`src/rtl/hamming_secded_pipe.sv`:
```
// Two-stage pipelined SECDED Hamming decoder with valid/ready handshake and
// saturating corrected/uncorrectable error counters.
module hamming_secded_pipe #(
    parameter int unsigned DATA_W = 4,
    parameter int unsigned CNT_W  = 16,
    // Smallest P with 2^P >= DATA_W+P+1, valid for DATA_W up to 64
    localparam int unsigned P  = (DATA_W <= 4)  ? 3 :
                                 (DATA_W <= 11) ? 4 :
                                 (DATA_W <= 26) ? 5 :
                                 (DATA_W <= 57) ? 6 : 7,
    localparam int unsigned CW = DATA_W + P + 1
) (
    input  logic              clk,
    input  logic              rst,
    input  logic              in_valid,
    output logic              in_ready,
    input  logic [CW-1:0]     in_code,
    output logic              out_valid,
    input  logic              out_ready,
    output logic [DATA_W-1:0] out_data,
    output logic              out_err_corr,
    output logic              out_err_uncorr,
    output logic [P-1:0]      out_syndrome,
    input  logic              cnt_clr,
    output logic [CNT_W-1:0]  cnt_corr,
    output logic [CNT_W-1:0]  cnt_uncorr
);

    // Positions 1..CW-1 whose index has bit b set; syndrome bit b is their parity.
    function automatic logic [CW-1:0] syn_mask(input int unsigned b);
        logic [CW-1:0] m;
        m = '0;
        for (int unsigned i = 1; i < CW; i++) begin
            if (((i >> b) & 1) != 0) m = m | (CW'(1) << i);
        end
        return m;
    endfunction

    // Codeword position of data bit j: the j-th non-power-of-two position.
    function automatic int unsigned data_pos(input int unsigned j);
        int unsigned n;
        int unsigned pos;
        n   = 0;
        pos = 0;
        for (int unsigned i = 1; i < CW; i++) begin
            if ((i & (i - 1)) != 0) begin
                if (n == j) pos = i;
                n++;
            end
        end
        return pos;
    endfunction

    logic              s1_valid;
    logic [CW-1:0]     s1_code;
    logic [P-1:0]      s1_syn;
    logic              s1_par;

    logic              s1_en;
    logic              s2_en;
    logic [P-1:0]      syn_c;
    logic              par_c;
    logic              in_range;
    logic              err_corr_c;
    logic              err_uncorr_c;
    logic [CW-1:0]     flip_mask;
    logic [CW-1:0]     fixed_code;
    logic [DATA_W-1:0] data_c;
    logic              xfer;

    assign s2_en    = !out_valid || out_ready;
    assign s1_en    = !s1_valid || s2_en;
    assign in_ready = s1_en && !rst;
    assign xfer     = out_valid && out_ready;

    for (genvar b = 0; b < P; b++) begin : g_syn
        localparam logic [CW-1:0] Mask = syn_mask(b);
        assign syn_c[b] = ^(in_code & Mask);
    end
    assign par_c = ^in_code;

    always_comb begin
        in_range     = 32'(s1_syn) < CW;
        err_corr_c   = s1_par && in_range;
        err_uncorr_c = (s1_syn != '0 && !s1_par) || (s1_par && !in_range);
        flip_mask    = (err_corr_c && s1_syn != '0) ? (CW'(1) << s1_syn) : '0;
        fixed_code   = s1_code ^ flip_mask;
    end

    for (genvar j = 0; j < DATA_W; j++) begin : g_extract
        localparam int unsigned Pos = data_pos(j);
        assign data_c[j] = fixed_code[Pos];
    end

    always_ff @(posedge clk) begin
        if (rst) begin
            s1_valid       <= 1'b0;
            s1_code        <= '0;
            s1_syn         <= '0;
            s1_par         <= 1'b0;
            out_valid      <= 1'b0;
            out_data       <= '0;
            out_err_corr   <= 1'b0;
            out_err_uncorr <= 1'b0;
            out_syndrome   <= '0;
        end else begin
            if (s1_en) begin
                s1_valid <= in_valid;
                if (in_valid) begin
                    s1_code <= in_code;
                    s1_syn  <= syn_c;
                    s1_par  <= par_c;
                end
            end
            if (s2_en) begin
                out_valid <= s1_valid;
                if (s1_valid) begin
                    out_data       <= data_c;
                    out_err_corr   <= err_corr_c;
                    out_err_uncorr <= err_uncorr_c;
                    out_syndrome   <= s1_syn;
                end
            end
        end
    end

    // Clear wins over a same-cycle increment; counters stick at all-ones.
    always_ff @(posedge clk) begin
        if (rst || cnt_clr) begin
            cnt_corr   <= '0;
            cnt_uncorr <= '0;
        end else if (xfer) begin
            if (out_err_corr && cnt_corr != '1) cnt_corr <= cnt_corr + CNT_W'(1);
            if (out_err_uncorr && cnt_uncorr != '1) cnt_uncorr <= cnt_uncorr + CNT_W'(1);
        end
    end

endmodule

```
`config.mk`:
```
export PLATFORM = asap7
export DESIGN_NAME = hamming_secded_pipe
export DESIGN_NICKNAME = d
export VERILOG_FILES = /design/src/rtl/hamming_secded_pipe.sv
export SDC_FILE = /design/constraint.sdc
export NUM_CORES = 1
export LEC_CHECK = 0
export ABC_AREA = 1
export BUFFER_PORTS_ARGS = -buffer_cell BUFx2_ASAP7_75t_R
export CORE_MARGIN = 2.5
export CORE_UTILIZATION = 54
export CORNER = TC
export CTS_BUF_LIST = BUFx2_ASAP7_75t_R BUFx4_ASAP7_75t_R BUFx8_ASAP7_75t_R
export DETAILED_ROUTE_END_ITERATION = 7
export GPL_ROUTABILITY_DRIVEN = 1
export PLACE_DENSITY = 0.84
export SLEW_MARGIN = 10
export SYNTH_ARGS = -nofsm -noshare
export SYNTH_HDL_FRONTEND = slang
export SYNTH_SLANG_ARGS = --single-unit
```
`constraint.sdc`:
```
# times in ps, capacitances in fF
create_clock -name clk -period 239 [get_ports clk]
set_input_delay 0 -clock clk [delete_from_list [all_inputs] [get_ports clk]]
set_output_delay 0 -clock clk [all_outputs]
set_load 0.5 [all_outputs]
```
==> results of run 1 <==
==> metal layers <==
layer / wire length, um / vias up
M1: - / 1587
M2: 379 / 2068
M4: 129 / 37
M7: 0 / -
M3: 584 / 227
M6: 0 / 0
M5: 29 / 0
==> metrics by stage <==
stage	instances	hold slack, ps	area, um2	power, uW	TNS (ps)
6_report	624	3.675	64.59	479.9	-12.00
5_1_grt	624	1.392	64.59	491.7	-86.48
4_1_cts	605	0.1831	62.14	476.5	-0.3824
3_5_place_dp	567	25.56	58.86	349.9	-1.943
3_3_place_gp	567	25.63	58.86	348.5	0
2_1_floorplan	408	10.68	49.41	331.9	-380.4
==> logic make-up (layout without fill, tap and decap cells) <==
family | after synthesis | after routing | share of synthesized area
AND/OR/NAND/NOR | 151 | 152 | 0.3084
AO/OA/AOI/OAI | 105 | 105 | 0.2276
XOR/XNOR | 24 | 24 | 0.07852
buffers and inverters | 77 | 224 | 0.08326
flip-flops | 51 | 51 | 0.3022
==> sequential cells by signal (all words and copies together), names as in the netlist, 3 cells and up <==
register and cells:
cnt_corr 16, cnt_uncorr 16, out_data 4, s1_code 4, out_syndrome 3, s1_syn 3
==> repair_timing <==
| item | CTS | global route |
|---|---|---|
| hold endpoints to repair | 27 | 3 |
| setup buffers | 4 | 16 |
| gates cloned | 0 | 1 |
| resized for setup | 2 | 14 |
| endpoints found under the setup margin | 21 | 32 |
| hold buffers | 26 | 2 |
| pin swaps | 6 | 28 |
==> final timing paths <==
path	to
setup / recovery	cnt_uncorr[11]$_SDFFE_PP0P_
hold / removal	s1_syn[2]$_SDFFE_PP0P_
setup reg to reg	cnt_uncorr[11]$_SDFFE_PP0P_
hold reg to reg	out_syndrome[0]$_SDFFE_PP0P_
==> power groups by stage <==
| stage | Clock (uW) | Sequential [uW] | Combinational [uW] |
|---|---|---|---|
| after floorplan | 0 | 276 | 56.0 |
| after global routing | 137 | 266 | 89.2 |
| after CTS | 130 | 265 | 81.8 |
| after detailed placement | 0 | 276 | 73.6 |
| final | 130 | 265 | 85.3 |
| after global placement | 0 | 276 | 72.4 |
==> critical path, cell delays in order, from the launching register on <==
cell	delay, ps
DFFHQNx1	72
NOR2x2	21
NAND2x2	18
INVx2	12
NAND2x1	15
OAI21x1	23
BUFx3	33
OAI21x1	15
NAND2x1	12
NOR2x1	11
==> area by class of cell <==
cell class                 instances  area (um2)
clock buffer                       5      0.3645
sequential                        51       14.87
clock inverter                     3      0.5540
inverter                          62       2.799
tap                               68       1.983
multi-input combinational        281       31.29
timing repair buffer             154       12.73
fill                             395       22.66
==> cells in the final DEF, fill, tap and decap left out <==
| master | n |
|---|---|
| AND2x2 | 7 |
| NAND3x2 | 1 |
| BUFx2 | 88 |
| OA211x2 | 4 |
| AND2x4 | 4 |
| NOR2x1 | 36 |
| INVx2 | 6 |
| BUFx3 | 63 |
| DFFHQNx1 | 51 |
| BUFx6f | 8 |
| OAI21x1 | 18 |
| OR3x1 | 2 |
| NOR2x2 | 16 |
| XNOR2x2 | 8 |
| NAND2x2 | 5 |
| OA21x2 | 22 |
| AOI21x1 | 36 |
| AND3x2 | 1 |
| NOR3x1 | 5 |
| CKINVDCx6p67 | 1 |
| XOR2x1 | 1 |
| INVx5 | 2 |
| INVx1 | 56 |
| AND4x1 | 1 |
| XOR2x2 | 15 |
| NAND2x1 | 46 |
| AND3x1 | 16 |
| NAND3x1 | 12 |
| AO21x1 | 25 |
==> flow_summary.ini, run 1 <==
[run_status]
status = finished with violations
violations = setup timing

[timing]
setup_slack_ps = -6.029
max_freq_ghz = 4.081
rsz0062_at_grt = true
final-setup-viol-count = 2
relSlewSlack = 0.6854
min_period_ps = 245.0
finClkSkew_ps = 8.637
finalCritPeriodShare = 1.025
drv_slew = 0
hold_viol_final = 0
tightest_slew_ps = 100.7

[setup_path]
crit_path_start = cnt_uncorr[10]$_SDFFE_PP0P_
required_ps = 290
regToRegSetupSlack_ps = -6
start_kind = flip-flop
reg2reg_depth = 9
critPathCaptureType = flip-flop
cp.arrival_ps = 296
crit_type = flip-flop to flip-flop
path_max_fanout = 5
r2r_start = cnt_uncorr[10]$_SDFFE_PP0P_

[finish]
fin_nets = 568
drive_gt1_frac = 0.4514
diodes = 0
flow.area_growth_from_synthesis_pct = 31.26
fin_util = 0.7403

[logic_synthesis]
synth_top_cell_by_area = DFFHQNx1
synth-warning-count = 1
synth_common_cells = 58 x INVx1, 51 x DFFHQNx1, 47 x NAND2x1
avgSynthCellArea_um2 = 0.1206
syn-cell-area_um2 = 49.21
yosysSeqAreaShare = 0.3022
synthArstFlopShare = 0
ys_top_cells_by_area = DFFHQNx1 30%, AOI21x1 8.5%, NAND2x1 8.4%
synth_flop_cell = DFFHQNx1
synth_top_area_frac = 0.3022
synth_cells = 408
synth-seq-cells = 51
syn-num-nets = 421
yosysMostFrequentCell = INVx1
synth_cell_types = 26

[min_path]
hp-class = input pin to flip-flop
hold_start = in_code[4]
holdPathStages = 5

[power_and_ir_drop]
p_sw_frac = 0.2988
combPwrFrac = 0.178
p_per_area_nw_per_um2 = 7430
power.share.clock = 0.270
ir_drop_mv = 3.483
seqPwrFrac = 0.552
p_leak_uw = 0.06360
switchingPower_uw = 143.4
p_int_uw = 336.4

[floorplanning]
die_h_um = 14.55
core_area_um2 = 87.25
die_x_um = 14.55
die-area_um2 = 211.6
initial_core_util = 0.5640
ios = 56
rows = 34

[flow_run]
maxCapViolations = 0

[global_route]
grt.busiest_layer = M3
grt_util_m2 = 0.1231
grt_start_max_net_pins = 19
grt_pass1_wl_um = 1760
gr-total-overflow = 0
grt_pass1_vias = 3758
grt_use_m3 = 0.1348
grt_util_all_layers = 0.06255
m4_usage = 0.03073

[routing]
remaining_drc_errors = 0
dr.first_iter.drc_count = 41
via_count = 3919
vias_per_cell = 6.280
wl_per_cell_um = 1.798
drt.antenna.violating_nets = 0
routed_wl_um = 1122
drtPass1Iterations = 4

[cts]
clk_pin_slew_ps = 58
cts.path.max_buffers = 2
insertion_delay_ps = 64
cts-root-buf = BUFx2
cts-buffers-inserted = 5
clkSinkCount = 51
cts_tree = built
htree_levels = 2

[placed_design]
globalplace.congestion = 0.5598
io_buffers = 55
pre_cts_ws_ps = -1.943
dp_hpwl_um = 818.9
Note: power is estimated with default switching activity, not from simulation.
==> run 2: changes to the inputs <==
--- a/config.mk
+++ b/config.mk
@@ -6,14 +6,14 @@
 export NUM_CORES = 1
 export LEC_CHECK = 0
 export ABC_AREA = 1
-export BUFFER_PORTS_ARGS = -buffer_cell BUFx2_ASAP7_75t_R
 export CORE_MARGIN = 2.5
-export CORE_UTILIZATION = 54
+export CORE_UTILIZATION = 55
 export CORNER = TC
 export CTS_BUF_LIST = BUFx2_ASAP7_75t_R BUFx4_ASAP7_75t_R BUFx8_ASAP7_75t_R
 export DETAILED_ROUTE_END_ITERATION = 7
+export DONT_BUFFER_PORTS = 1
 export GPL_ROUTABILITY_DRIVEN = 1
-export PLACE_DENSITY = 0.84
+export PLACE_DENSITY = 0.8
 export SLEW_MARGIN = 10
 export SYNTH_ARGS = -nofsm -noshare
 export SYNTH_HDL_FRONTEND = slang
==> flow_summary.ini, run 2 (synthesized netlist as in run 1, its figures left out) <==
[timing]
drv_slew = 0
max_freq_ghz = 4.129
tns_ps = -16.44
rsz0062_at_grt = true
min_period_ps = 242.2
tightest_slew_ps = 107.7
final-setup-viol-count = 9
timing.hold.ws_ps = 3.341
relSlewSlack = 0.6634
hold_viol_final = 0
setup_slack_ps = -3.167
finalCritPeriodShare = 1.013
finClkSkew_ps = 7.937

[flow_run]
maxCapViolations = 0

[finish]
reg_top3 = cnt_corr x16, cnt_uncorr x16
flow.area_growth_from_synthesis_pct = 24.59
final_cells = 584
final_cell_mix = 70 x BUFx3, 54 x INVx1, 51 x DFFHQNx1, 47 x NAND2x1, 42 x BUFx2
fillers = 417
final_common_cell = BUFx3
diodes = 0
fin_nets = 528
drive_gt1_frac = 0.4128

[routing]
drtPass1Iterations = 5
wl_per_cell_um = 1.976
vias_per_cell = 6.498
via_count = 3795
dr.first_iter.drc_count = 72
remaining_drc_errors = 0
drt.antenna.violating_nets = 0
routed_wl_um = 1154

[placed_design]
dp.cells = 516
pre_cts_ws_ps = -3.682
io_buffers = 0
dp_hpwl_um = 790.8
globalplace.congestion = 0.5410

[min_path]
hp-class = input pin to flip-flop
hold_start = in_code[3]
holdPathStages = 4
worstHoldEndpoint = s1_code[3]$_SDFFE_PP0P_

[setup_path]
critPathCaptureType = flip-flop
r2r-end = cnt_uncorr[9]$_SDFFE_PP0P_
required_ps = 286
worstPathCellList = NOR2x2 -> NAND2x2 -> INVx2 -> NAND2x1 -> OAI21x1 -> BUFx3 -> OA21x2 -> NOR2x1
critPathBufInv = 2
crit_family = flip-flops
path_max_fanout = 5
reg2reg_depth = 8
cpPeakStageDelay_ps = 72
crit_type = flip-flop to flip-flop
start_kind = flip-flop
cp_slowest_cell = DFFHQNx1
r2r_start = cnt_uncorr[11]$_SDFFE_PP0P_
regToRegSetupSlack_ps = -3
cp.arrival_ps = 290

[global_route]
grt_util_all_layers = 0.06041
gr-total-overflow = 0
grt_pass1_vias = 3488
grt_start_max_net_pins = 19
grt_pass1_wl_um = 1688

[power_and_ir_drop]
p_leak_uw = 0.05875
p_per_area_nw_per_um2 = 7515
ir_drop_mv = 3.329

[floorplanning]
core_area_um2 = 86.26
die_h_um = 14.46
initial_core_util = 0.5705
rows = 34
die-area_um2 = 209.0
die_x_um = 14.46
ios = 56

[cts]
cts.path.max_buffers = 2
cts-root-buf = BUFx2
htree_levels = 2
insertion_delay_ps = 61
cts-buffers-inserted = 5
clkSinkCount = 51
cts_tree = built
clk_pin_slew_ps = 53

[run_status]
violations = setup timing
status = finished with violations
==> run 2: changes by cell type in the layout (fill, tap and decap cells not counted), sizes merged <==
cell / previous run / this run
CKINVDC: 1 / 0
INV: 64 / 65
BUF: 159 / 119
==> run 2: worst max path at each step <==
stage                     slack (ps)                         from  cells after the start                     endpoint
after floorplan                  -27   cnt_uncorr[0]$_SDFFE_PP0P_                      7  cnt_uncorr[15]$_SDFFE_PP0P_
after global placement             2     cnt_corr[6]$_SDFFE_PP0P_                      7     cnt_corr[8]$_SDFFE_PP0P_
after detailed placement          -4     cnt_corr[6]$_SDFFE_PP0P_                      7     cnt_corr[8]$_SDFFE_PP0P_
after CTS                        0.8     cnt_corr[2]$_SDFFE_PP0P_                      7     cnt_corr[8]$_SDFFE_PP0P_
after global routing              -8   cnt_uncorr[8]$_SDFFE_PP0P_                      9  cnt_uncorr[11]$_SDFFE_PP0P_
final                             -3  cnt_uncorr[11]$_SDFFE_PP0P_                      8   cnt_uncorr[9]$_SDFFE_PP0P_
==> run 2: stage by stage <==
| stage | utilization | total power, uW | cell area (um2) |
|---|---|---|---|
| 2_1_floorplan | - | 331.9 | 49.41 |
| 3_3_place_gp | 0.6393 | 338.8 | 55.14 |
| 3_5_place_dp | 0.6393 | 339.5 | 55.14 |
| 4_1_cts | 0.6777 | 456.1 | 58.45 |
| 5_1_grt | 0.7108 | 473.6 | 61.31 |
| 6_report | 0.7108 | 460.7 | 61.31 |
==> run 2: final cells by class <==
class	count	area (um2)	share of cell area
clock buffers	5	0.3645	0.005945
repair buffers	114	9.842	0.1605
multi-input cells	281	31.17	0.5084
clock inverters	3	0.2333	0.003805
flip-flops and latches	51	14.87	0.2426
well taps	68	1.983	0.03234
inverters	62	2.843	0.04637
==> run 2: where the power goes <==
| part | leakage [uW] | total [uW] | switching, uW | internal, uW |
|---|---|---|---|---|
| Combinational | 0.0469 | 81.2 | 39.4 | 41.7 |
| Clock | 0.000597 | 115 | 87.5 | 27.4 |
| Sequential | 0.0113 | 265 | 5.37 | 259 |
==> run 2: worst register-to-register path: cells and delay by family (launching register included) <==
kind                   cells  stage delay (ps)
AOI/OAI and AO/OA          2               50
buffers and inverters      2               45
DFF                        1               72
and+or+nand+nor            4               62
==> run 2: metal layers <==
layer  vias up  GRT usage  routed length (um)
M1        1507          -                   -
M2        2044     0.1175                 385
M3         207     0.1304                 594
M4          37    0.03330                 150
M5           0    0.01010                  24
M6           0          0                   0
M7           -          0                   0
==> run 2: what timing repair did <==
item / CTS / global route
resized for setup: 1 / 20
endpoints found under the setup margin: 11 / 34
setup buffers: 2 / 19
pin swaps: 0 / 25
gates cloned: 0 / 2
hold buffers: 34 / 3
endpoints found under the hold margin: 43 / 3
